This run uses the ASAP7 PDK with modified .lib files. The gates' delay, capacitance and power values were changed, so the results differ from those of the original ASAP7. The other PDK files (.lef, .gds, wire RC) are unchanged.

$ cat src/rtl/pipelined_ripple_addsub_if.sv
// Operand/result bus of the pipelined ripple adder/subtractor.
// The operand side and the result side each carry a valid/ready pair.
interface pipelined_ripple_addsub_if #(
    parameter int WIDTH = 16
);
    logic             in_valid;
    logic             in_ready;
    logic [WIDTH-1:0] a;
    logic [WIDTH-1:0] b;
    logic             cin;
    logic             sub;
    logic             out_valid;
    logic             out_ready;
    logic [WIDTH-1:0] sum;
    logic             cout;
    logic             ovf;

    modport master (
        output in_valid, a, b, cin, sub, out_ready,
        input  in_ready, out_valid, sum, cout, ovf
    );

    modport slave (
        input  in_valid, a, b, cin, sub, out_ready,
        output in_ready, out_valid, sum, cout, ovf
    );
endinterface

$ cat src/rtl/pipelined_ripple_addsub.sv
// Pipelined ripple-carry adder/subtractor: WIDTH bits split into STAGES chunks,
// one chunk rippled per register stage, whole pipe freezes while the result is stalled.
module pipelined_ripple_addsub #(
    parameter int WIDTH  = 16,
    parameter int STAGES = 4
) (
    input  logic                   clk,
    input  logic                   rst,
    pipelined_ripple_addsub_if.slave bus
);
    localparam int C = WIDTH / STAGES;

    logic stall;
    logic accept;

    assign stall        = g_stg[STAGES-1].vld_q && !bus.out_ready;
    assign bus.in_ready = rst || !stall;
    assign accept       = bus.in_valid && !stall;

    for (genvar k = 0; k < STAGES; k++) begin : g_stg
        localparam int LO = k * C;
        localparam int HI = LO + C;

        logic [WIDTH-LO-1:0] a_in;
        logic [WIDTH-LO-1:0] b_in;
        logic                c_in;
        logic                v_in;
        logic [C-1:0]        s_chunk;
        logic [C:0]          cy;
        logic [HI-1:0]       sum_d;
        logic [HI-1:0]       sum_q;
        logic                cry_q;
        logic                vld_q;

        // Subtraction is folded in at the entry: a + ~b + ~cin.
        if (k == 0) begin : g_src
            assign a_in = bus.a;
            assign b_in = bus.b ^ {WIDTH{bus.sub}};
            assign c_in = bus.cin ^ bus.sub;
            assign v_in = accept;
        end else begin : g_src
            assign a_in = g_stg[k-1].g_rem.ra_q;
            assign b_in = g_stg[k-1].g_rem.rb_q;
            assign c_in = g_stg[k-1].cry_q;
            assign v_in = g_stg[k-1].vld_q;
        end

        always_comb begin
            s_chunk = '0;
            cy      = '0;
            cy[0]   = c_in;
            for (int i = 0; i < C; i++) begin
                s_chunk[i] = a_in[i] ^ b_in[i] ^ cy[i];
                cy[i+1]    = (a_in[i] & b_in[i]) | (a_in[i] & cy[i]) | (b_in[i] & cy[i]);
            end
        end

        if (k == 0) begin : g_sum
            assign sum_d = s_chunk;
        end else begin : g_sum
            assign sum_d = {s_chunk, g_stg[k-1].sum_q};
        end

        // Data registers only load with a real op so outputs hold across bubbles.
        always_ff @(posedge clk) begin
            if (rst) begin
                vld_q <= 1'b0;
                sum_q <= '0;
                cry_q <= 1'b0;
            end else if (!stall) begin
                vld_q <= v_in;
                if (v_in) begin
                    sum_q <= sum_d;
                    cry_q <= cy[C];
                end
            end
        end

        if (k < STAGES - 1) begin : g_rem
            logic [WIDTH-HI-1:0] ra_q;
            logic [WIDTH-HI-1:0] rb_q;

            always_ff @(posedge clk) begin
                if (rst) begin
                    ra_q <= '0;
                    rb_q <= '0;
                end else if (!stall && v_in) begin
                    ra_q <= a_in[WIDTH-LO-1:C];
                    rb_q <= b_in[WIDTH-LO-1:C];
                end
            end
        end

        if (k == STAGES - 1) begin : g_last
            logic ovf_q;

            always_ff @(posedge clk) begin
                if (rst) begin
                    ovf_q <= 1'b0;
                end else if (!stall && v_in) begin
                    ovf_q <= cy[C-1] ^ cy[C];
                end
            end
        end
    end

    assign bus.out_valid = g_stg[STAGES-1].vld_q;
    assign bus.sum       = g_stg[STAGES-1].sum_q;
    assign bus.cout      = g_stg[STAGES-1].cry_q;
    assign bus.ovf       = g_stg[STAGES-1].g_last.ovf_q;
endmodule
$ cat src/flat_wrapper.sv
// flat-port wrapper written by rule: the top's interface ports become plain ports
module pipelined_ripple_addsub_flat 
#(
    parameter int WIDTH  = 16,
    parameter int STAGES = 4
)
  (clk, rst, bus_in_valid, bus_a, bus_b, bus_cin, bus_sub, bus_out_ready, bus_in_ready, bus_out_valid, bus_sum, bus_cout, bus_ovf);
  pipelined_ripple_addsub_if #(.WIDTH(WIDTH)) bus_i ();
  input  logic clk;
  input  logic rst;
  input wire logic [$bits(bus_i.in_valid)-1:0] bus_in_valid;
  input wire logic [$bits(bus_i.a)-1:0] bus_a;
  input wire logic [$bits(bus_i.b)-1:0] bus_b;
  input wire logic [$bits(bus_i.cin)-1:0] bus_cin;
  input wire logic [$bits(bus_i.sub)-1:0] bus_sub;
  input wire logic [$bits(bus_i.out_ready)-1:0] bus_out_ready;
  output wire logic [$bits(bus_i.in_ready)-1:0] bus_in_ready;
  output wire logic [$bits(bus_i.out_valid)-1:0] bus_out_valid;
  output wire logic [$bits(bus_i.sum)-1:0] bus_sum;
  output wire logic [$bits(bus_i.cout)-1:0] bus_cout;
  output wire logic [$bits(bus_i.ovf)-1:0] bus_ovf;
  assign bus_i.in_valid = bus_in_valid;
  assign bus_i.a = bus_a;
  assign bus_i.b = bus_b;
  assign bus_i.cin = bus_cin;
  assign bus_i.sub = bus_sub;
  assign bus_i.out_ready = bus_out_ready;
  assign bus_in_ready = bus_i.in_ready;
  assign bus_out_valid = bus_i.out_valid;
  assign bus_sum = bus_i.sum;
  assign bus_cout = bus_i.cout;
  assign bus_ovf = bus_i.ovf;
  pipelined_ripple_addsub #(.WIDTH(WIDTH), .STAGES(STAGES)) u_core (.clk(clk), .rst(rst), .bus(bus_i));
endmodule
$ cat config.mk
export PLATFORM = asap7
export DESIGN_NAME = pipelined_ripple_addsub_flat
export DESIGN_NICKNAME = d
export VERILOG_FILES = /design/src/rtl/pipelined_ripple_addsub_if.sv /design/src/rtl/pipelined_ripple_addsub.sv /design/src/flat_wrapper.sv
export SDC_FILE = /design/constraint.sdc
export NUM_CORES = 1
export LEC_CHECK = 0
export BUFFER_PORTS_ARGS = -buffer_cell BUFx2_ASAP7_75t_R
export CORE_AREA = 0.5 0.5 18.2 9.6
export CORNER = TC
export CTS_CLUSTER_DIAMETER = 20
export CTS_CLUSTER_SIZE = 12
export DETAILED_ROUTE_END_ITERATION = 8
export DIE_AREA = 0 0 18.7 10.1
export GPL_TIMING_DRIVEN = 0
export REMOVE_ABC_BUFFERS = 1
export SLEW_MARGIN = 20
export SYNTH_ARGS = -nofsm -noshare
export SYNTH_HDL_FRONTEND = slang
export SYNTH_SLANG_ARGS = --single-unit
export TC_NLDM_LIB_FILES = /design/modified/asap7sc7p5t_AO_RVT_TT_nldm_211120.lib /design/modified/asap7sc7p5t_INVBUF_RVT_TT_nldm_220122.lib /design/modified/asap7sc7p5t_OA_RVT_TT_nldm_211120.lib /design/modified/asap7sc7p5t_SIMPLE_RVT_TT_nldm_211120.lib /design/modified/asap7sc7p5t_SEQ_RVT_TT_nldm_220123.lib
$ cat constraint.sdc
# times in ps, capacitances in fF
create_clock -name clk -period 438 [get_ports clk]
set_clock_uncertainty 20 [all_clocks]
set_input_delay 87.6 -clock clk [delete_from_list [all_inputs] [get_ports clk]]
set_output_delay 87.6 -clock clk [all_outputs]
set_load 2 [all_outputs]
$ cat asap7_excerpts/config.mk
# From asap7/config.mk (excerpt)
# The design's config.mk overrides what is set with ?=.
export DONT_USE_CELLS          = *x1p*_ASAP7* *xp*_ASAP7*
export DONT_USE_CELLS          += SDF* ICG*
export IO_PLACER_H             ?= M4
export IO_PLACER_V             ?= M5
export PLACE_DENSITY ?= 0.60
export MIN_ROUTING_LAYER       ?= M2
export MIN_CLK_ROUTING_LAYER   ?= M4
export MAX_ROUTING_LAYER       ?= M7
$ cat asap7_excerpts/tech.lef
# From asap7/lef/asap7_tech_1x_201209.lef (excerpt)
LAYER M2
  TYPE ROUTING ;
  DIRECTION HORIZONTAL ;
  WIDTH 0.018 ;
  PITCH 0.045 0.036 ;
END M2
LAYER M3
  TYPE ROUTING ;
  DIRECTION VERTICAL ;
  PITCH 0.036 ;
  WIDTH 0.018 ;
END M3
LAYER M4
  TYPE ROUTING ;
  DIRECTION HORIZONTAL ;
  PITCH 0.048 ;
  WIDTH 0.024 ;
END M4
LAYER M5
  TYPE ROUTING ;
  DIRECTION VERTICAL ;
  PITCH 0.048 ;
  WIDTH 0.024 ;
END M5
LAYER M6
  TYPE ROUTING ;
  DIRECTION HORIZONTAL ;
  PITCH 0.064 ;
  WIDTH 0.032 ;
END M6
LAYER M7
  TYPE ROUTING ;
  DIRECTION VERTICAL ;
  PITCH 0.064 ;
  WIDTH 0.032 ;
  TYPE ROUTING ;
  DIRECTION VERTICAL ;
END M7
# From asap7/lef/asap7sc7p5t_28_R_1x_220121a.lef (excerpt)
SITE asap7sc7p5t
  CLASS CORE ;
  SIZE 0.054 BY 0.270 ;
END asap7sc7p5t
$ cat asap7_excerpts/setRC.tcl
# From asap7/setRC.tcl (excerpt)
# Resistance in kohm and capacitance in fF, per um of wire. Final timing uses extracted values instead.
set_layer_rc -layer M2 -resistance 4.62311E-02 -capacitance 1.84542E-01
set_layer_rc -layer M3 -resistance 3.63251E-02 -capacitance 1.53955E-01
set_layer_rc -layer M4 -resistance 2.03083E-02 -capacitance 1.89434E-01
set_layer_rc -layer M5 -resistance 1.93005E-02 -capacitance 1.71593E-01
set_layer_rc -layer M6 -resistance 1.18619E-02 -capacitance 1.76146E-01
set_layer_rc -layer M7 -resistance 1.25311E-02 -capacitance 1.47030E-01
set_wire_rc -signal -resistance 3.23151E-02 -capacitance 1.73323E-01
set_wire_rc -clock -resistance 5.13971E-02 -capacitance 1.44549E-01
$ cat asap7_excerpts/modified/cells.lib
/* Modified .lib (not the original ASAP7 values) */
/* Excerpt of the modified library that the flow read. Cells: for some kinds of gate, the type with
   the most instances after synthesis (run 1). Some cells of the worst setup path after synthesis
   (run 1) are included. Some of that path's arcs have their delay table, with only the index points
   near the path's slews and loads. Where several tables fit an arc's edges, the slowest sets its
   delay; tables that set no delay on this path are left out. Further tables are examples, with
   their first few index points only. Units and nominal conditions, the same in each file, are given
   once. Other cells, attributes and tables are omitted. */
/* /design/modified/asap7sc7p5t_AO_RVT_TT_nldm_211120.lib (modified) */
library (asap7sc7p5t_AO_RVT_TT_nldm_211120) {
  delay_model : table_lookup;
  capacitive_load_unit (1,ff);
  leakage_power_unit : "1pW";
  time_unit : "1ps";
  voltage_unit : "1V";
  input_threshold_pct_fall : 50;
  input_threshold_pct_rise : 50;
  nom_voltage : 0.7;
  output_threshold_pct_fall : 50;
  output_threshold_pct_rise : 50;
  slew_lower_threshold_pct_fall : 10;
  slew_lower_threshold_pct_rise : 10;
  slew_upper_threshold_pct_fall : 90;
  slew_upper_threshold_pct_rise : 90;
  lu_table_template (delay_template_7x7_x1) {
    variable_1 : input_net_transition;
    variable_2 : total_output_net_capacitance;
  }
  cell (AOI211x1_ASAP7_75t_R) {
    area : 0.17496;
    leakage_power () {
      value : 62.0095;
    }
    pin (Y) {
      direction : output;
      function : "(!A1 * !B * !C) + (!A2 * !B * !C)";
      timing () {
        related_pin : "A1";
        timing_sense : negative_unate;
        timing_type : combinational;
        cell_rise (delay_template_7x7_x1) {
          index_1 ("5, 10, 20");
          index_2 ("0.72, 1.44, 2.88");
          values ( \
            "16.8721, 22.2014, 32.8008", \
            "18.5269, 23.8705, 34.4889", \
            "21.2794, 26.6878, 37.3182" \
          );
        }
      }
    }
    pin (A1) {
      direction : input;
      capacitance : 0.72279;
      rise_capacitance : 0.715758;
      fall_capacitance : 0.72279;
    }
    pin (A2) {
      direction : input;
      capacitance : 0.796451;
      rise_capacitance : 0.782561;
      fall_capacitance : 0.796451;
    }
    pin (B) {
      direction : input;
      capacitance : 0.774991;
      rise_capacitance : 0.762927;
      fall_capacitance : 0.774991;
    }
    pin (C) {
      direction : input;
      capacitance : 0.848487;
      rise_capacitance : 0.848487;
      fall_capacitance : 0.847889;
    }
  }
}
/* /design/modified/asap7sc7p5t_INVBUF_RVT_TT_nldm_220122.lib (modified) */
library (asap7sc7p5t_INVBUF_RVT_TT_nldm_211120) {
  lu_table_template (delay_template_7x7_x1) {
    variable_1 : input_net_transition;
    variable_2 : total_output_net_capacitance;
  }
  power_lut_template (power_template_7x7_x1) {
    variable_1 : input_transition_time;
    variable_2 : total_output_net_capacitance;
  }
  cell (BUFx2_ASAP7_75t_R) {
    area : 0.0729;
    leakage_power () {
      value : 166.44;
    }
    pin (Y) {
      direction : output;
      function : "A";
      timing () {
        related_pin : "A";
        timing_sense : positive_unate;
        timing_type : combinational;
        cell_fall (delay_template_7x7_x1) {
          index_1 ("5, 10, 20, 40");
          index_2 ("2.88, 5.76, 11.52");
          values ( \
            "23.0239, 28.6551, 39.0108", \
            "24.8504, 30.4823, 40.8385", \
            "28.6964, 34.2566, 44.7219", \
            "35.7611, 41.4151, 51.813" \
          );
        }
      }
      internal_power () {
        related_pin : "A";
        rise_power (power_template_7x7_x1) {
          index_1 ("5, 10, 20");
          index_2 ("1.44, 2.88, 5.76");
          values ( \
            "0.258952, 0.271335, 0.282517", \
            "0.253521, 0.264876, 0.277539", \
            "0.242216, 0.249465, 0.257596" \
          );
        }
      }
    }
    pin (A) {
      direction : input;
      capacitance : 0.406052;
      rise_capacitance : 0.406052;
      fall_capacitance : 0.406015;
    }
  }
  cell (INVx1_ASAP7_75t_R) {
    area : 0.04374;
    leakage_power () {
      value : 52.182;
    }
    pin (Y) {
      direction : output;
      function : "!A";
      timing () {
        related_pin : "A";
        timing_sense : negative_unate;
        timing_type : combinational;
        cell_rise (delay_template_7x7_x1) {
          index_1 ("20, 40, 80");
          index_2 ("0.72, 1.44");
          values ( \
            "9.85422, 12.9783", \
            "13.3364, 17.5938", \
            "17.9212, 23.9048" \
          );
        }
      }
    }
    pin (A) {
      direction : input;
      capacitance : 0.477345;
      rise_capacitance : 0.477345;
      fall_capacitance : 0.477128;
    }
  }
}
/* /design/modified/asap7sc7p5t_OA_RVT_TT_nldm_211120.lib (modified) */
library (asap7sc7p5t_OA_RVT_TT_nldm_211120) {
  lu_table_template (delay_template_7x7_x1) {
    variable_1 : input_net_transition;
    variable_2 : total_output_net_capacitance;
  }
  power_lut_template (power_template_7x7_x1) {
    variable_1 : input_transition_time;
    variable_2 : total_output_net_capacitance;
  }
  cell (OA211x2_ASAP7_75t_R) {
    area : 0.11664;
    leakage_power () {
      value : 199.642;
    }
    pin (Y) {
      direction : output;
      function : "(A1 * B * C) + (A2 * B * C)";
      timing () {
        related_pin : "A1";
        timing_sense : positive_unate;
        timing_type : combinational;
        cell_rise (delay_template_7x7_x1) {
          index_1 ("5, 10");
          index_2 ("1.44, 2.88, 5.76");
          values ( \
            "23.9653, 27.7792, 34.147", \
            "25.2488, 29.0676, 35.4278" \
          );
        }
      }
      internal_power () {
        related_pin : "C";
        when : "(!A1 * A2 * B)";
        rise_power (power_template_7x7_x1) {
          index_1 ("5, 10, 20");
          index_2 ("1.44, 2.88");
          values ( \
            "0.262729, 0.271359", \
            "0.259978, 0.268802", \
            "0.258018, 0.266165" \
          );
        }
      }
    }
    pin (A1) {
      direction : input;
      capacitance : 0.405116;
      rise_capacitance : 0.400992;
      fall_capacitance : 0.405116;
    }
    pin (A2) {
      direction : input;
      capacitance : 0.429034;
      rise_capacitance : 0.42882;
      fall_capacitance : 0.429034;
    }
    pin (B) {
      direction : input;
      capacitance : 0.326864;
      rise_capacitance : 0.326864;
      fall_capacitance : 0.321666;
    }
    pin (C) {
      direction : input;
      capacitance : 0.335697;
      rise_capacitance : 0.335697;
      fall_capacitance : 0.32856;
    }
  }
}
/* /design/modified/asap7sc7p5t_SIMPLE_RVT_TT_nldm_211120.lib (modified) */
library (asap7sc7p5t_SIMPLE_RVT_TT_nldm_211120) {
  lu_table_template (delay_template_7x7_x1) {
    variable_1 : input_net_transition;
    variable_2 : total_output_net_capacitance;
  }
  cell (AND2x2_ASAP7_75t_R) {
    area : 0.08748;
    leakage_power () {
      value : 98.8588;
    }
    pin (Y) {
      direction : output;
      function : "(A * B)";
      timing () {
        related_pin : "A";
        timing_sense : positive_unate;
        timing_type : combinational;
        cell_rise (delay_template_7x7_x1) {
          index_1 ("5, 10");
          index_2 ("1.44, 2.88, 5.76");
          values ( \
            "19.6216, 23.2398, 29.5261", \
            "20.8447, 24.452, 30.7625" \
          );
        }
      }
    }
    pin (A) {
      direction : input;
      capacitance : 0.410827;
      rise_capacitance : 0.410827;
      fall_capacitance : 0.399588;
    }
    pin (B) {
      direction : input;
      capacitance : 0.447374;
      rise_capacitance : 0.447121;
      fall_capacitance : 0.447374;
    }
  }
  cell (FAx1_ASAP7_75t_R) {
    area : 0.20412;
    leakage_power () {
      value : 271.602;
    }
    pin (CON) {
      direction : output;
      function : "(!A * !B) + (!A * !CI) + (!B * !CI)";
      timing () {
        related_pin : "B";
        timing_sense : negative_unate;
        timing_type : combinational;
        when : "(!A * CI)";
        cell_rise (delay_template_7x7_x1) {
          index_1 ("5, 10, 20");
          index_2 ("0.72, 1.44, 2.88");
          values ( \
            "19.9002, 25.468, 36.354", \
            "21.151, 26.7498, 37.7137", \
            "24.1644, 29.8159, 40.7862" \
          );
        }
      }
    }
    pin (SN) {
      direction : output;
      function : "(A * B * !CI) + (A * !B * CI) + (!A * B * CI) + (!A * !B * !CI)";
      timing () {
        related_pin : "CI";
        timing_sense : positive_unate;
        timing_type : combinational;
        when : "(!A * B)";
        cell_fall (delay_template_7x7_x1) {
          index_1 ("10, 20");
          index_2 ("0.72, 1.44");
          values ( \
            "36.501, 49.7452", \
            "39.2824, 52.51" \
          );
        }
      }
    }
    pin (A) {
      direction : input;
      capacitance : 1.49811;
      rise_capacitance : 1.4951;
      fall_capacitance : 1.49811;
    }
    pin (B) {
      direction : input;
      capacitance : 1.6373;
      rise_capacitance : 1.63661;
      fall_capacitance : 1.6373;
    }
    pin (CI) {
      direction : input;
      capacitance : 1.22546;
      rise_capacitance : 1.22369;
      fall_capacitance : 1.22546;
    }
  }
  cell (NAND2x1_ASAP7_75t_R) {
    area : 0.08748;
    leakage_power () {
      value : 76.6378;
    }
    pin (Y) {
      direction : output;
      function : "(!A) + (!B)";
      timing () {
        related_pin : "A";
        timing_sense : negative_unate;
        timing_type : combinational;
        cell_rise (delay_template_7x7_x1) {
          index_1 ("5, 10");
          index_2 ("0.72, 1.44");
          values ( \
            "8.40545, 10.8065", \
            "9.79493, 12.2747" \
          );
        }
      }
    }
    pin (A) {
      direction : input;
      capacitance : 0.930772;
      rise_capacitance : 0.930772;
      fall_capacitance : 0.896733;
    }
    pin (B) {
      direction : input;
      capacitance : 0.930911;
      rise_capacitance : 0.929512;
      fall_capacitance : 0.930911;
    }
  }
  cell (NOR2x2_ASAP7_75t_R) {
    area : 0.1458;
    leakage_power () {
      value : 113.247;
    }
    pin (Y) {
      direction : output;
      function : "(!A * !B)";
      timing () {
        related_pin : "A";
        timing_sense : negative_unate;
        timing_type : combinational;
        cell_rise (delay_template_7x7_x1) {
          index_1 ("5, 10");
          index_2 ("1.44, 2.88, 5.76");
          values ( \
            "12.6291, 16.5025, 24.1232", \
            "14.6487, 18.5472, 26.206" \
          );
        }
      }
    }
    pin (A) {
      direction : input;
      capacitance : 1.73771;
      rise_capacitance : 1.67638;
      fall_capacitance : 1.73771;
    }
    pin (B) {
      direction : input;
      capacitance : 1.84575;
      rise_capacitance : 1.84575;
      fall_capacitance : 1.83917;
    }
  }
  cell (OR3x1_ASAP7_75t_R) {
    area : 0.08748;
    leakage_power () {
      value : 79.0292;
    }
    pin (Y) {
      direction : output;
      function : "(A) + (B) + (C)";
      timing () {
        related_pin : "A";
        timing_sense : positive_unate;
        timing_type : combinational;
        cell_rise (delay_template_7x7_x1) {
          index_1 ("5, 10, 20");
          index_2 ("0.72, 1.44, 2.88");
          values ( \
            "11.309, 13.9102, 18.8536", \
            "12.7333, 15.3297, 20.2808", \
            "15.1771, 17.7797, 22.7363" \
          );
        }
      }
    }
    pin (A) {
      direction : input;
      capacitance : 0.556018;
      rise_capacitance : 0.556018;
      fall_capacitance : 0.554047;
    }
    pin (B) {
      direction : input;
      capacitance : 0.519878;
      rise_capacitance : 0.509238;
      fall_capacitance : 0.519878;
    }
    pin (C) {
      direction : input;
      capacitance : 0.520147;
      rise_capacitance : 0.508515;
      fall_capacitance : 0.520147;
    }
  }
  cell (XOR2x2_ASAP7_75t_R) {
    area : 0.16038;
    leakage_power () {
      value : 150.756;
    }
    pin (Y) {
      direction : output;
      function : "(A * !B) + (!A * B)";
      timing () {
        related_pin : "A";
        timing_sense : positive_unate;
        timing_type : combinational;
        when : "!B";
        cell_fall (delay_template_7x7_x1) {
          index_1 ("20, 40, 80");
          index_2 ("1.44, 2.88, 5.76");
          values ( \
            "34.4544, 38.5007, 45.1214", \
            "41.7639, 45.8125, 52.4505", \
            "52.961, 57.2061, 64.0473" \
          );
        }
      }
    }
    pin (A) {
      direction : input;
      capacitance : 0.690628;
      rise_capacitance : 0.62936;
      fall_capacitance : 0.690628;
    }
    pin (B) {
      direction : input;
      capacitance : 0.729023;
      rise_capacitance : 0.729023;
      fall_capacitance : 0.723253;
    }
  }
}
/* /design/modified/asap7sc7p5t_SEQ_RVT_TT_nldm_220123.lib (modified) */
library (asap7sc7p5t_SEQ_RVT_TT_nldm_220123) {
  lu_table_template (delay_template_7x7) {
    variable_1 : input_net_transition;
    variable_2 : total_output_net_capacitance;
  }
  power_lut_template (passive_power_template_7x1) {
    variable_1 : input_transition_time;
  }
  cell (DFFHQNx1_ASAP7_75t_R) {
    area : 0.2916;
    leakage_power () {
      value : 259.603;
    }
    pin (QN) {
      direction : output;
      function : "IQN";
      timing () {
        related_pin : "CLK";
        timing_sense : non_unate;
        timing_type : rising_edge;
        cell_rise (delay_template_7x7) {
          index_1 ("5, 10, 20");
          index_2 ("0.72, 1.44, 2.88");
          values ( \
            "47.3545, 52.2761, 60.2918", \
            "49.0974, 54.0246, 62.0421", \
            "52.3883, 57.3169, 65.3335" \
          );
        }
      }
    }
    pin (CLK) {
      direction : input;
      capacitance : 0.488978;
      rise_capacitance : 0.488701;
      fall_capacitance : 0.488978;
      internal_power () {
        when : "(!D * !QN)";
        fall_power (passive_power_template_7x1) {
          index_1 ("5, 10");
          values ( \
            "0.585314, 0.581813" \
          );
        }
      }
    }
    pin (D) {
      direction : input;
      capacitance : 0.575587;
      rise_capacitance : 0.575587;
      fall_capacitance : 0.572377;
    }
    ff (IQN,IQNN) {
      clocked_on : "CLK";
      next_state : "!D";
    }
  }
}
# results with the modified .lib
After elaboration in Yosys (flattened, before gate mapping)
Index checks and enable logic that the tools add are counted.
- flip-flop bits (word level): 97
- input bits: 38
- output and inout bits: 20
- word-level logic and storage cells: 148
- bitwise operators: 116
- reductions and logical operators: 13
- operators by type and width (cell ; count):
    1-bit bitwise AND ; 48
    1-bit bitwise XOR ; 34
    1-bit OR ; 32
    16-bit bitwise XOR ; 1
    2-bit AND reduction ; 4
    1-bit logical AND ; 6
    1-bit zero test ; 2
    1-bit logical OR ; 1
    1-bit inverter ; 1

Longest topological paths before layout
Gate-level depths: netlist (run 1).
- depth in word-level cells: 13
- gate-level depth with buffers: 13
- gate-level depth less buffers: 10

Least setup slack after synthesis (run 1)
OpenSTA, ideal clock, no wires.
- path type: input to register
- from: input bus_sub
- to: register u_core.g_stg[0].sum_q[3]
- library setup time: 16.0 ps
- data arrival time: 373.3 ps
- required time: 402.0 ps
- path slack: 28.8 ps
- stages on the path: 13
- buffers on the path: 3
- cell sequence: BUFx2 -> BUFx2 -> XOR2x2 -> FAx1 -> INVx1 -> FAx1 -> INVx1 -> FAx1 -> INVx1 -> FAx1 -> INVx1 -> OA211x2 -> BUFx2
- longest elaborated chain between the ends: 11
- elaborated cells on any way between the ends: 19
- those cells by class: bitwise: 19
- RTL lines (element ; RTL line ; text):
    start: declaration ; flat_wrapper.sv:15 ; input wire logic [$bits(bus_i.sub)-1:0] bus_sub;
    16-bit bitwise XOR / 1-bit bitwise XOR (equally long branches) ; pipelined_ripple_addsub.sv:38, pipelined_ripple_addsub.sv:39 ;
    1-bit bitwise AND ; pipelined_ripple_addsub.sv:54 ; cy[i+1] = (a_in[i] & b_in[i]) | (a_in[i] & cy[i]) | (b_in[i] & cy[i]);
    1-bit OR (2 in series) ; pipelined_ripple_addsub.sv:54 ;
    1-bit bitwise AND ; pipelined_ripple_addsub.sv:54 ;
    1-bit OR (2 in series) ; pipelined_ripple_addsub.sv:54 ;
    1-bit bitwise AND ; pipelined_ripple_addsub.sv:54 ;
    1-bit OR (2 in series) ; pipelined_ripple_addsub.sv:54 ;
    1-bit bitwise XOR * ; pipelined_ripple_addsub.sv:53 ; s_chunk[i] = a_in[i] ^ b_in[i] ^ cy[i];
    end signal: assignment ; pipelined_ripple_addsub.sv:73 ; sum_q <= sum_d;
    end: declaration ; pipelined_ripple_addsub.sv:31 ; logic [HI-1:0] sum_q;
Mark *: on every way between the ends. The rest lies on a longest branch, timed or not.
A chain may end at the register's enable or synchronous reset.

Final worst setup path (run 1)
- from: register u_core.g_stg[0].vld_q
- to: register u_core.g_stg[1].g_rem.ra_q[5]
- longest elaborated chain between the ends: 1
- RTL lines (element ; RTL line ; text):
    start: declaration ; pipelined_ripple_addsub.sv:33 ; logic vld_q;
    start signal: assignment ; pipelined_ripple_addsub.sv:71 ; vld_q <= v_in;
    1-bit logical AND ; pipelined_ripple_addsub.sv:87 ; end else if (!stall && v_in) begin
    end signal: assignment ; pipelined_ripple_addsub.sv:88 ; ra_q <= a_in[WIDTH-LO-1:C];
    end: declaration ; pipelined_ripple_addsub.sv:80 ; logic [WIDTH-HI-1:0] ra_q;
Every way passes these cells.

Cells and area after synthesis (run 1), for the excerpt's cell types
- instances and area (cell type ; count ; area of all instances (µm²)):
    DFFHQNx1 ; 97 ; 28.285
    INVx1 ; 79 ; 3.455
    BUFx2 ; 77 ; 5.613
    OA211x2 ; 67 ; 7.815
    OR3x1 ; 39 ; 3.412
    NAND2x1 ; 29 ; 2.537
    AOI211x1 ; 26 ; 4.549
    XOR2x2 ; 18 ; 2.887
    FAx1 ; 16 ; 3.266
    NOR2x2 ; 4 ; 0.583
    AND2x2 ; 1 ; 0.087
    types not in the excerpt (7) ; 63 ; 6.561
    total ; 516 ; 69.051

Slew, load and delay along the worst setup path after synthesis (run 1)
OpenSTA, ideal clock, no wires.
- path type: input to register
- arrival at the input port: 87.6 ps
- arc by arc (cell type ; arc ; transitions ; slew at the input (ps) ; output load (fF) ; arc delay (ps)):
    BUFx2 ; A->Y ; fall->fall ; 0.0 ; 5.24 ; 25.8
    BUFx2 ; A->Y ; fall->fall ; 23.5 ; 6.91 ; 37.6
    XOR2x2 ; A->Y ; fall->fall ; 29.5 ; 1.64 ; 38.5
    FAx1 ; B->CON ; fall->rise ; 14.3 ; 0.48 ; 20.6
    INVx1 ; A->Y ; rise->fall ; 29.8 ; 1.64 ; 13.9
    FAx1 ; B->CON ; fall->rise ; 15.4 ; 0.48 ; 20.9
    INVx1 ; A->Y ; rise->fall ; 29.8 ; 1.64 ; 13.9
    FAx1 ; B->CON ; fall->rise ; 15.4 ; 0.48 ; 20.9
    INVx1 ; A->Y ; rise->fall ; 29.8 ; 1.23 ; 12.2
    FAx1 ; CI->SN ; fall->fall ; 13.2 ; 0.48 ; 32.9
    INVx1 ; A->Y ; fall->rise ; 20.3 ; 0.40 ; 8.5
    OA211x2 ; A1->Y ; rise->rise ; 8.8 ; 0.41 ; 22.2
    BUFx2 ; A->Y ; rise->rise ; 9.1 ; 0.58 ; 17.8
- data arrival time: 373.3 ps
- required time: 402.0 ps
- path slack: 28.8 ps

# results with the modified .lib
==> results of run 1 <==
==> per-stage QoR <==
| step | util, % | setup slack [ps] | setup TNS, ps | area, um^2 | total power [mW] |
|---|---|---|---|---|---|
| 3_3_place_gp | 42.3 | -83.5 | -3347 | 66.5 | 0.408 |
| 5_1_grt | 44.2 | 50.4 | 0 | 69.6 | 0.573 |
| 2_1_floorplan | - | 34.5 | 0 | 60.4 | 0.386 |
| 4_1_cts | 44.2 | 63.9 | 0 | 69.6 | 0.560 |
| 6_report | 44.2 | 65.6 | 0 | 69.6 | 0.557 |
| 3_5_place_dp | 43.2 | 32.7 | 0 | 68.0 | 0.410 |
==> area by class of cell <==
cell class	count	area, um^2	area share, %
Multi-Input combinational cell	234	28.7	41.2
Sequential cell	97	28.3	40.7
Timing Repair Buffer	64	5.70	8.19
Inverter	79	3.47	4.99
Tap cell	66	1.92	2.77
Clock buffer	10	1.04	1.49
Clock inverter	6	0.496	0.712
==> final timing paths <==
| check | end | slack [ps] | depth (start not counted) |
|---|---|---|---|
| min reg2reg | u_core.g_stg[2].sum_q[3]$_SDFFE_PP0P_ | 38 | 1 |
| min | u_core.g_stg[0].g_rem.ra_q[11]$_SDFFE_PP0P_ | 23 | 2 |
| max | u_core.g_stg[1].g_rem.ra_q[5]$_SDFFE_PP0P_ | 66 | 2 |
| max reg2reg | u_core.g_stg[1].g_rem.ra_q[5]$_SDFFE_PP0P_ | 66 | 2 |
==> worst register-to-register path: stages (launching register included) <==
cell	delay, ps
DFFHQNx1	143
NOR2x2	140
OA211x2	67
==> cells in the mapped netlist <==
| cell | instances |
|---|---|
| INVx1 | 79 |
| NAND2x1 | 29 |
| OAI21x1 | 3 |
| OA211x2 | 67 |
| AOI211x1 | 26 |
| FAx1 | 16 |
| AOI21x1 | 2 |
| NOR2x2 | 4 |
| BUFx2 | 77 |
| OR2x2 | 1 |
| XOR2x2 | 18 |
| BUFx6f | 8 |
| BUFx4f | 1 |
| AND2x2 | 1 |
| OR3x1 | 39 |
| OA21x2 | 28 |
| BUFx3 | 20 |
| DFFHQNx1 | 97 |
==> layout by cell type, fill, tap and decap left out, drive strengths merged <==
| cell | synthesis | layout |
|---|---|---|
| AND2 | 1 | 1 |
| AOI21 | 2 | 2 |
| AOI211 | 26 | 26 |
| BUF | 106 | 74 |
| DFFHQN | 97 | 97 |
| FA | 16 | 16 |
| INV | 79 | 85 |
| NAND2 | 29 | 29 |
| NOR2 | 4 | 4 |
| OA21 | 28 | 28 |
| OA211 | 67 | 67 |
| OAI21 | 3 | 3 |
| OR2 | 1 | 1 |
| OR3 | 39 | 39 |
| XOR2 | 18 | 18 |
==> flip-flops by register name, summed over array words and instances, names as in the netlist <==
name and count:
u_core.bus.cout 1, u_core.g_stg.g_rem.ra_q 24, u_core.g_stg.cry_q 3, u_core.g_stg.vld_q 3, u_core.bus.out_valid 1, u_core.bus.sum 16
u_core.bus.ovf 1, u_core.g_stg.sum_q 24, u_core.g_stg.g_rem.rb_q 24
==> per-layer routing <==
metal  share of wire, %  vias to the layer above
M1                    -                     1530
M2                   47                     2137
M3                   44                      177
M4                  7.2                       38
M5                  2.1                        0
M6                    0                        0
M7                    0                        -
==> power groups by stage <==
stage,clock network [mW],registers [mW],logic [mW]
2_1_floorplan,0,0.309,0.0767
3_3_place_gp,0,0.311,0.0969
3_5_place_dp,0,0.311,0.0992
4_1_cts,0.161,0.300,0.0997
5_1_grt,0.168,0.301,0.104
6_report,0.159,0.299,0.0989
==> kinds of logic (layout without fill, tap and decap cells) <==
family / Yosys count / count (layout) / share of synthesized area [%]
AO/OA/AOI/OAI: 126 / 126 / 22.9
adder cells (fa/ha/maj): 16 / 16 / 4.73
XOR/XNOR: 18 / 18 / 4.18
buffers and inverters: 185 / 159 / 17.5
AND/OR/NAND/NOR: 74 / 74 / 9.71
flip-flops: 97 / 97 / 41.0
==> run summary, run 1 <==
Leak pwr -> 64.4 nW
Total gr overflow -> 0
Worst-Skew Late Latency -> 70 ps
M3 GRT Util -> 12.8%
WL/cell -> 1.91 um
Max-Cap Viols -> 0
Placeable Area -> 157 um^2
Number of global-route vias before repair -> 3720
Synth Warn # -> 1
Max Freq -> 2690 MHz
Switching Share -> 24.2%
Status -> finished, final reports clean
Drt drc -> 0
Routed Antenna Nets -> 0
R2r startpoint -> u_core.g_stg[0].vld_q$_SDFFE_PP0N_
Starting Density -> 43.9%
GRT busiest layer -> M2
Inserted Clock Buffers -> 9
M4 Use GR -> 2.81%
Setup bufs post-CTS -> 0
Pwr/cell area -> 8010 nW/um^2
Internal power -> 422 uW
Wire length on M3 -> 462 um
WP buf/inv -> 0
Critical path launch point type -> flop
Vias per cell -> 6.98
Cts repair resizes -> 0
Hold buffer count at CTS -> 0
Yosys top cell by area -> DFFHQNx1
Post-synth top area share -> 41.0%
Fin nets -> 539
CTS tree -> done
Clk slew on worst S/H paths -> 31 ps
Synth area leaders -> DFFHQNx1 (41%), OA211x2 (11%), BUFx2 (8.1%)
CP Max Fanout -> 27
Critical path type -> reg -> reg
# diodes -> 0
Slew HR -> 35.6%
Hold slack final -> 23.4 ps
I/O pin count -> 58
Final setup viols -> 0
M2 usage -> 19.0%
Share of cells above drive strength 1 -> 40.8%
Largest net degree at the start of global routing -> 70
CP arrival -> 419 ps
DP HPWL -> 692 um
First-pass GRT wire length -> 1740 um
Cell area after synthesis -> 69.1 um^2
RSZ-0062 raised after global routing -> no
Hold path startpoint -> bus_a[15]
Max Slew Vio Count -> 0
Final hold violation count -> 0
DRT M2 WL -> 500 um
CTS sink count -> 97
DRT Pass-1 Iters -> 2
Crit path largest cell delay -> 143 ps
Delay-heaviest family, CP -> flip-flops
Setup crit start -> u_core.g_stg[0].vld_q$_SDFFE_PP0N_
# rows -> 33
Net switching power -> 135 uW
Global Route Usage Sum -> 7.34%
Yosys reg bits -> 97
Worst path slowest cell -> DFFHQNx1
Layout overhead on the synthesized area -> 0.760%
M4 wire len -> 76 um
Register area share after synthesis -> 41.0%
Filler instances -> 758
Crit. End Element -> flop
Clk root buf -> BUFx4
Die ar. -> 189 um^2
Clock power share -> 28.5%
Critical-path cell list -> NOR2x2, OA211x2
Combinational power share -> 17.8%
Avg Cell Area, Syn -> 0.134 um^2
Placer congestion estimate -> 0.516
Hold WC Path Type -> in -> reg
Library cells used by synthesis -> 18
Min cycle time layout -> 372 ps
Synth Instances -> 516
Chip Height -> 10.1 um
Worst EP required -> 484 ps
Bufs on Longest Clock Path -> 2
H-tree depth -> 3
Non-filler instance count after layout -> 556
Vias -> 3882
Detailed Route Iter0 Violations -> 94
Peak VDD IR -> 1.91 mV
Port Buffers -> 57
Seq pwr share -> 53.8%
Die X-Extent -> 18.7 um
Placed cell count -> 540
Crit share post-route -> 85.0%
Total Wirelength -> 1060 um
Worst Max-Slew Pin Slew -> 206 ps
No activity file was read; power rests on OpenSTA's default activity.
==> inputs of run 2 (changes only) <==
--- a/config.mk
+++ b/config.mk
@@ -5,13 +5,14 @@
 export SDC_FILE = /design/constraint.sdc
 export NUM_CORES = 1
 export LEC_CHECK = 0
+export ABC_AREA = 1
 export BUFFER_PORTS_ARGS = -buffer_cell BUFx2_ASAP7_75t_R
-export CORE_AREA = 0.5 0.5 18.2 9.6
+export CORE_AREA = 0.5 0.5 19 10
 export CORNER = TC
 export CTS_CLUSTER_DIAMETER = 20
 export CTS_CLUSTER_SIZE = 12
 export DETAILED_ROUTE_END_ITERATION = 8
-export DIE_AREA = 0 0 18.7 10.1
+export DIE_AREA = 0 0 19.5 10.5
 export GPL_TIMING_DRIVEN = 0
 export REMOVE_ABC_BUFFERS = 1
 export SLEW_MARGIN = 20
# results with the modified .lib
==> run summary, run 2 <==
Cells on worst reg2reg path -> 8 (+6)
Final setup viols -> 0 (unchanged)
WHS Path Cells -> 3 (+1)
CTS tree -> done
Synth Instances -> 606 (+17%)
Port Buffers -> 57 (unchanged)
Worst R2R End -> u_core.g_stg[0].g_rem.ra_q[10]$_SDFFE_PP0P_
Vias -> 4080 (+5.1%)
Fin nets -> 708 (+31%)
Wire length on M3 -> 427 um (-7.6%)
Drt drc -> 0 (unchanged)
Adder-cell area share of the yosys netlist -> 4.33% (-0.40 points)
Cts repair resizes -> 0 (unchanged)
DP HPWL -> 674 um (-2.7%)
Top cells by count, synth -> INVx1 (148), NAND2x1 (99), DFFHQNx1 (97)
Vias per cell -> 5.60 (-20%)
Placed cell count -> 711 (+32%)
Routed Antenna Nets -> 0 (unchanged)
Compound-Gate Fraction of Synth Area -> 18.4% (-4.5 points)
WP buf/inv -> 2 (+2)
# diodes -> 0 (unchanged)
Clk root buf -> BUFx4
Post-synth top area share -> 37.5% (-3.5 points)
Die ar. -> 205 um^2 (+8.4%)
FF-to-FF setup slack -> 97 ps (+32 ps)
Crit share post-route -> 80.6% (-4.5 points)
Crit. End Element -> output port
Avg Cell Area, Syn -> 0.125 um^2 (-6.9%)
Simple-Gate Fraction of Synth Area -> 20.5% (+11 points)
Worst path slowest cell -> BUFx2
CP most frequent cell -> BUFx2
Critical path type -> in -> out
Most numerous cell in the Yosys netlist -> INVx1
Inserted Clock Buffers -> 9 (unchanged)
Crit path largest cell delay -> 59 ps (-85 ps)
Hold path startpoint -> bus_a[5]
Starting Density -> 43.4% (-0.52 points)
Total Wirelength -> 912 um (-14%)
Xor/xnor cell area share of the yosys netlist -> 3.61% (-0.57 points)
Hold EP -> u_core.g_stg[0].g_rem.ra_q[1]$_SDFFE_PP0P_
Yosys top cell by area -> DFFHQNx1
CTS sink count -> 97 (unchanged)
M4 wire len -> 44 um (-42%)
Number of global-route vias before repair -> 4323 (+16%)
H-tree depth -> 3 (unchanged)
Share of cells above drive strength 1 -> 23.5% (-17 points)
Register area share after synthesis -> 37.5% (-3.5 points)
Synth Warn # -> 1 (unchanged)
Largest net degree at the start of global routing -> 76 (+8.6%)
Critical-path cell list -> BUFx2, OR3x1, BUFx2
Pwr/cell area -> 7050 nW/um^2 (-12%)
Top FF cell, synth -> DFFHQNx1
Status -> finished, final reports clean
Cell area after synthesis -> 75.5 um^2 (+9.3%)
Critical path launch point type -> input pin
First-pass GRT wire length -> 1710 um (-1.7%)
Yosys reg bits -> 97 (unchanged)
Placeable Area -> 174 um^2 (+11%)
Detailed Route Iter0 Violations -> 49 (-48%)
R2r startpoint -> u_core.bus.out_valid$_SDFFE_PP0N_
Min cycle time layout -> 353 ps (-19.5 ps)
Worst Max-Slew Pin Slew -> 202 ps (-4.34 ps)
Hold slack final -> 17.9 ps (-5.47 ps)
Post-place instance area -> 80.0 um^2 (+18%)
Bufs on Longest Clock Path -> 2 (unchanged)
I/O pin count -> 58 (unchanged)
Clk slew on worst S/H paths -> 31 ps (about the same)
WL/cell -> 1.25 um (-35%)
Library cells used by synthesis -> 21 (+3)
Total gr overflow -> 0 (unchanged)
Placer congestion estimate -> 0.521 (+0.89%)
Max-Cap Viols -> 0 (unchanged)
Hold WC Path Type -> in -> reg
Setup bufs post-CTS -> 0 (unchanged)
Non-filler instance count after layout -> 729 (+31%)
Fraction of registers with async set/reset -> 0% (unchanged)
Max Slew Vio Count -> 0 (unchanged)
Most frequent cells in the layout -> INVx1 (148), NAND2x1 (99), DFFHQNx1 (97)
Die X-Extent -> 19.5 um (+4.3%)
Worst-Skew Late Latency -> 69 ps (about the same)
# rows -> 35 (+6.1%)
Peak VDD IR -> 1.99 mV (+4.2%)
Layout overhead on the synthesized area -> 9.16%
Hold buffer count at CTS -> 0 (unchanged)
Slew HR -> 36.9% (+1.4 points)
Global Route Usage Sum -> 6.25% (-1.1 points)
Most common cell after layout, fill and taps aside -> INVx1
Combinational family with the most area after synthesis -> simple AND/OR/NAND/NOR gates
Delay-heaviest family, CP -> buffers and inverters
Worst EP required -> 330 ps (-154 ps)
Leak pwr -> 70.3 nW (+9.2%)
CP arrival -> 245 ps (-173 ps)
DRT Pass-1 Iters -> 2 (unchanged)
Top Registers -> u_core.g_stg.g_rem.ra_q: 24 flops, u_core.g_stg.g_rem.rb_q: 24 flops, u_core.g_stg.sum_q: 24 flops
Max Freq -> 2830 MHz (+5.5%)
Final hold violation count -> 0 (unchanged)
RSZ-0062 raised after global routing -> no
Post-route design area -> 82.4 um^2 (+18%)
CP Max Fanout -> 24 (-11%)
DRT M2 WL -> 415 um (-17%)
Synth area leaders -> DFFHQNx1 (37%), OAI21x1 (12%), NAND2x1 (11%)
Chip Height -> 10.5 um (+4.0%)
-- run 2: cell count changes after synthesis, moves of 38 or more --
cell | previous run | this run
NAND2x1 | 29 | 99
INVx1 | 79 | 148
OAI21x1 | 3 | 80
BUFx2 | 77 | 8
OR3x1 | 39 | 1
OA211x2 | 67 | 0
-- run 2: worst min-delay path, delay by kind of cell --
kind	cells	cell delay [ps]
compound gates	2	21
buf+inv	1	16
-- run 2: report_power, final --
group          switching, mW  internal [mW]  leakage, nW
sequential           0.00946          0.286         24.5
clock                 0.0876         0.0712         2.06
combinational         0.0613         0.0654         43.7
total                  0.158          0.422         70.3
-- run 2: metal layers --
metal	global-route usage, %	vias up	part of all wire, %
M7	0	-	0
M6	0	0	0
M5	1.59	0	2.7
M4	2.60	50	4.8
M3	12.1	87	47
M2	14.2	2138	46
M1	-	1805	-
-- run 2: how the worst max path moves through the flow --
stage / startpoint / end / slack (ps) / cells past startpoint
after floorplan: bus_out_ready / u_core.g_stg[0].cry_q$_SDFFE_PP0P_ / 65 / 3
after global placement: bus_out_ready / u_core.g_stg[0].g_rem.ra_q[10]$_SDFFE_PP0P_ / -16 / 4
after detailed placement: bus_sub / u_core.g_stg[0].sum_q[3]$_SDFFE_PP0P_ / 22 / 12
after CTS: rst / bus_in_ready / 90 / 3
after global routing: rst / bus_in_ready / 82 / 3
final: rst / bus_in_ready / 85 / 3
-- run 2: kinds of logic after synthesis --
| group | Yosys count |
|---|---|
| buffers and inverters | 202 |
| xor gates and xnor gates | 17 |
| and+or+nand+nor | 156 |
| adders and majority gates | 16 |
| DFF | 97 |
| AOI/OAI and AO/OA | 118 |
-- run 2: area by class of cell --
class                      count  area [um^2]
clock inverter                 6        0.700
fill                         895         91.6
inverter                     168         7.74
timing repair buffer          71         7.28
tap                           70         2.04
clock buffer                  10         1.04
multi-input combinational    307         35.3
sequential                    97         28.3
-- run 2: through the flow --
stage	TNS [ps]	power [mW]	utilization (%)	worst slack, ps
final	0	0.581	47.3	85.1
after global routing	0	0.601	47.3	82.2
after CTS	0	0.588	47.0	90.2
after detailed placement	0	0.436	46.0	21.8
after global placement	-210	0.430	44.5	-16.5
after floorplan	0	0.408	-	65.2
==> inputs of run 3 (changes only) <==
--- a/config.mk
+++ b/config.mk
@@ -14,6 +14,7 @@
 export DETAILED_ROUTE_END_ITERATION = 8
 export DIE_AREA = 0 0 19.5 10.5
 export GPL_TIMING_DRIVEN = 0
+export PLACE_DENSITY = 0.67
 export REMOVE_ABC_BUFFERS = 1
 export SLEW_MARGIN = 20
 export SYNTH_ARGS = -nofsm -noshare
==> constraint.sdc (replaced) <==
# times in ps, capacitances in fF
create_clock -name clk -period 305 [get_ports clk]
set_clock_uncertainty 20 [all_clocks]
set_input_delay 61 -clock clk [delete_from_list [all_inputs] [get_ports clk]]
set_output_delay 61 -clock clk [all_outputs]
set_load 2 [all_outputs]
# results with the modified .lib
==> run summary, run 3 (synthesized netlist as in run 2, its figures left out) <==
Status -> finished with violations
Violated checks -> negative setup slack
Critical-path cell list -> BUFx2, INVx3, BUFx16f, BUFx16f, OAI21x1, AOI21x1
Die X-Extent -> 19.5 um (unchanged)
Crit. End Element -> flop
# diodes -> 0 (unchanged)
Non-filler instance count after layout -> 749 (+2.7%)
Clock power share -> 28.0% (+0.7 points)
R2r startpoint -> u_core.bus.out_valid$_SDFFE_PP0N_
Detailed Route Iter0 Violations -> 79 (+61%)
Drt drc -> 0 (unchanged)
CP arrival -> 339 ps (+94 ps)
Placeable Area -> 174 um^2 (unchanged)
Worst EP required -> 339 ps (+8 ps)
Setup TNS -> -0.590 ps (-0.590 ps)
Port Buffers -> 57 (unchanged)
CTS tree -> done
Most frequent cells in the layout -> INVx1 (148), NAND2x1 (99), DFFHQNx1 (96)
Pwr/cell area -> 10100 nW/um^2 (+43%)
Total Wirelength -> 963 um (+5.6%)
CP Max Fanout -> 31 (+29%)
Slew HR -> 37.6% (+0.65 points)
Placed cell count -> 710 (-0.14%)
WL/cell -> 1.29 um (+2.8%)
Final setup viols -> 1 (+1)
H-tree depth -> 3 (unchanged)
M4 wire len -> 46 um (+4.5%)
Number of global-route vias before repair -> 4353 (+0.69%)
Most common cell after layout, fill and taps aside -> INVx1
Vias per cell -> 5.63 (+0.60%)
First-pass GRT wire length -> 1740 um (+1.9%)
Max Slew Vio Count -> 0 (unchanged)
Combinational power share -> 22.2% (+0.4 points)
Share of cells above drive strength 1 -> 26.1% (+2.5 points)
Critical path launch point type -> input pin
Seq pwr share -> 49.8% (-1.0 points)
Cells on worst reg2reg path -> 7 (-1)
Total gr overflow -> 0 (unchanged)
Filler instances -> 906 (+1.2%)
Clk root buf -> BUFx4
Worst Max-Slew Pin Slew -> 200 ps (-2.08 ps)
Max-Cap Viols -> 0 (unchanged)
Total power -> 851 uW (+46%)
Critical path type -> in -> reg
Worst setup margin -> -0.590 ps (-85.7 ps)
Switching Share -> 27.6% (+0.32 points)
WHS Path Cells -> 3 (unchanged)
# rows -> 35 (unchanged)
Worst-Skew Late Latency -> 70 ps (about the same)
Hold EP -> u_core.bus.out_valid$_SDFFE_PP0N_
Net switching power -> 235 uW (+48%)
Worst R2R End -> u_core.g_stg[0].g_rem.ra_q[11]$_SDFFE_PP0P_
Wire length on M3 -> 464 um (+8.7%)
Routed Antenna Nets -> 0 (unchanged)
Worst path slowest cell -> INVx3
RSZ-0062 raised after global routing -> yes
Crit share post-route -> 100%
Chip Height -> 10.5 um (unchanged)
Peak VDD IR -> 3.20 mV (+60%)
Clk slew on worst S/H paths -> 30 ps (-2 ps)
Max Freq -> 3270 MHz
Global Route Usage Sum -> 6.35% (+0.097 points)
Fin nets -> 728 (+2.8%)
I/O pin count -> 58 (unchanged)
Starting Density -> 43.4% (unchanged)
CTS sink count -> 97 (unchanged)
Crit path largest cell delay -> 70 ps (+11 ps)
CP most frequent cell -> BUFx16f
Leak pwr -> 74.0 nW (+5.3%)
Layout overhead on the synthesized area -> 12.0%
Die ar. -> 205 um^2 (unchanged)
Vias -> 4217 (+3.4%)
DRT M2 WL -> 433 um (+4.3%)
Largest net degree at the start of global routing -> 76 (unchanged)
Inserted Clock Buffers -> 9 (unchanged)
Final hold violation count -> 0 (unchanged)
DRT Pass-1 Iters -> 2 (unchanged)
Bufs on Longest Clock Path -> 2 (unchanged)
Min cycle time layout -> 306 ps
FF-to-FF setup slack -> 6 ps (-91 ps)
Hold slack final -> 6.46 ps (-11.5 ps)
Top Registers -> u_core.g_stg.g_rem.ra_q: 24 flops, u_core.g_stg.g_rem.rb_q: 24 flops, u_core.g_stg.sum_q: 24 flops
Placer congestion estimate -> 0.524 (+0.60%)
Hold path startpoint -> bus_out_ready
DP HPWL -> 717 um (+6.5%)
Internal power -> 616 uW (+46%)
Hold WC Path Type -> in -> reg
run 3: changes by cell type in the layout (fill, tap and decap cells not counted), sizes merged:
cell,change
BUF,+20
CKINVDC,+1
INV,-1
run 3: routing by layer:
metal / GRT usage (%) / up-vias / share of wire (%)
M7: 0 / - / 0
M6: 0 / 0 / 0
M5: 1.15 / 0 / 1.8
M4: 2.64 / 42 / 4.8
M3: 12.7 / 104 / 48
M2: 14.4 / 2226 / 45
M1: - / 1845 / -
run 3: through the flow:
| stage | setup slack, ps | util, % | cell area [um^2] |
|---|---|---|---|
| final | -0.590 | 48.6 | 84.5 |
| after global routing | -8.94 | 48.6 | 84.5 |
| after CTS | 0.634 | 48.0 | 83.6 |
| after detailed placement | -82.2 | 46.0 | 80.0 |
| after global placement | -123 | 44.5 | 77.5 |
| after floorplan | -59.7 | - | 71.3 |
run 3: critical path, delay by kind of cell:
family	cells	cell delay, ps
compound gates	2	39
buf+inv	4	201
run 3: what timing repair did:
action                                 4_1_cts  5_1_grt
hold buffers                                12        0
setup buffers                                7        2
endpoints found under the hold margin       12        0
pin swaps                                    4        2
setup endpoints to repair                   25       22
resized for setup                            1        4
run 3: final cells by class:
type	instances	area [um^2]	area share, %
Clock inverter	6	1.05	1.24
Inverter	168	7.74	9.16
Sequential cell	97	28.3	33.5
Multi-Input combinational cell	307	35.3	41.8
Tap cell	70	2.04	2.42
Timing Repair Buffer	91	9.03	10.7
Clock buffer	10	1.04	1.22
run 3: power groups by stage:
stage / Clock, mW / Sequential (mW) / Combinational, mW
after CTS: 0.243 / 0.424 / 0.192
after global placement: 0 / 0.441 / 0.176
after global routing: 0.253 / 0.425 / 0.200
after detailed placement: 0 / 0.441 / 0.186
final: 0.238 / 0.424 / 0.189
after floorplan: 0 / 0.439 / 0.147
run 3: worst max path at each step:
stage / from / end / slack, ps / depth (start not counted)
2_1_floorplan: u_core.bus.out_valid$_SDFFE_PP0N_ / u_core.g_stg[0].cry_q$_SDFFE_PP0P_ / -60 / 3
3_3_place_gp: bus_out_ready / u_core.g_stg[0].g_rem.ra_q[10]$_SDFFE_PP0P_ / -123 / 4
3_5_place_dp: bus_sub / u_core.g_stg[0].sum_q[3]$_SDFFE_PP0P_ / -82 / 12
4_1_cts: u_core.bus.out_valid$_SDFFE_PP0N_ / bus_in_ready / 0.6 / 2
5_1_grt: u_core.g_stg[2].g_rem.ra_q[0]$_SDFFE_PP0P_ / u_core.bus.ovf$_SDFFE_PP0P_ / -9 / 12
6_report: rst / u_core.g_stg[0].g_rem.ra_q[11]$_SDFFE_PP0P_ / -0.6 / 6
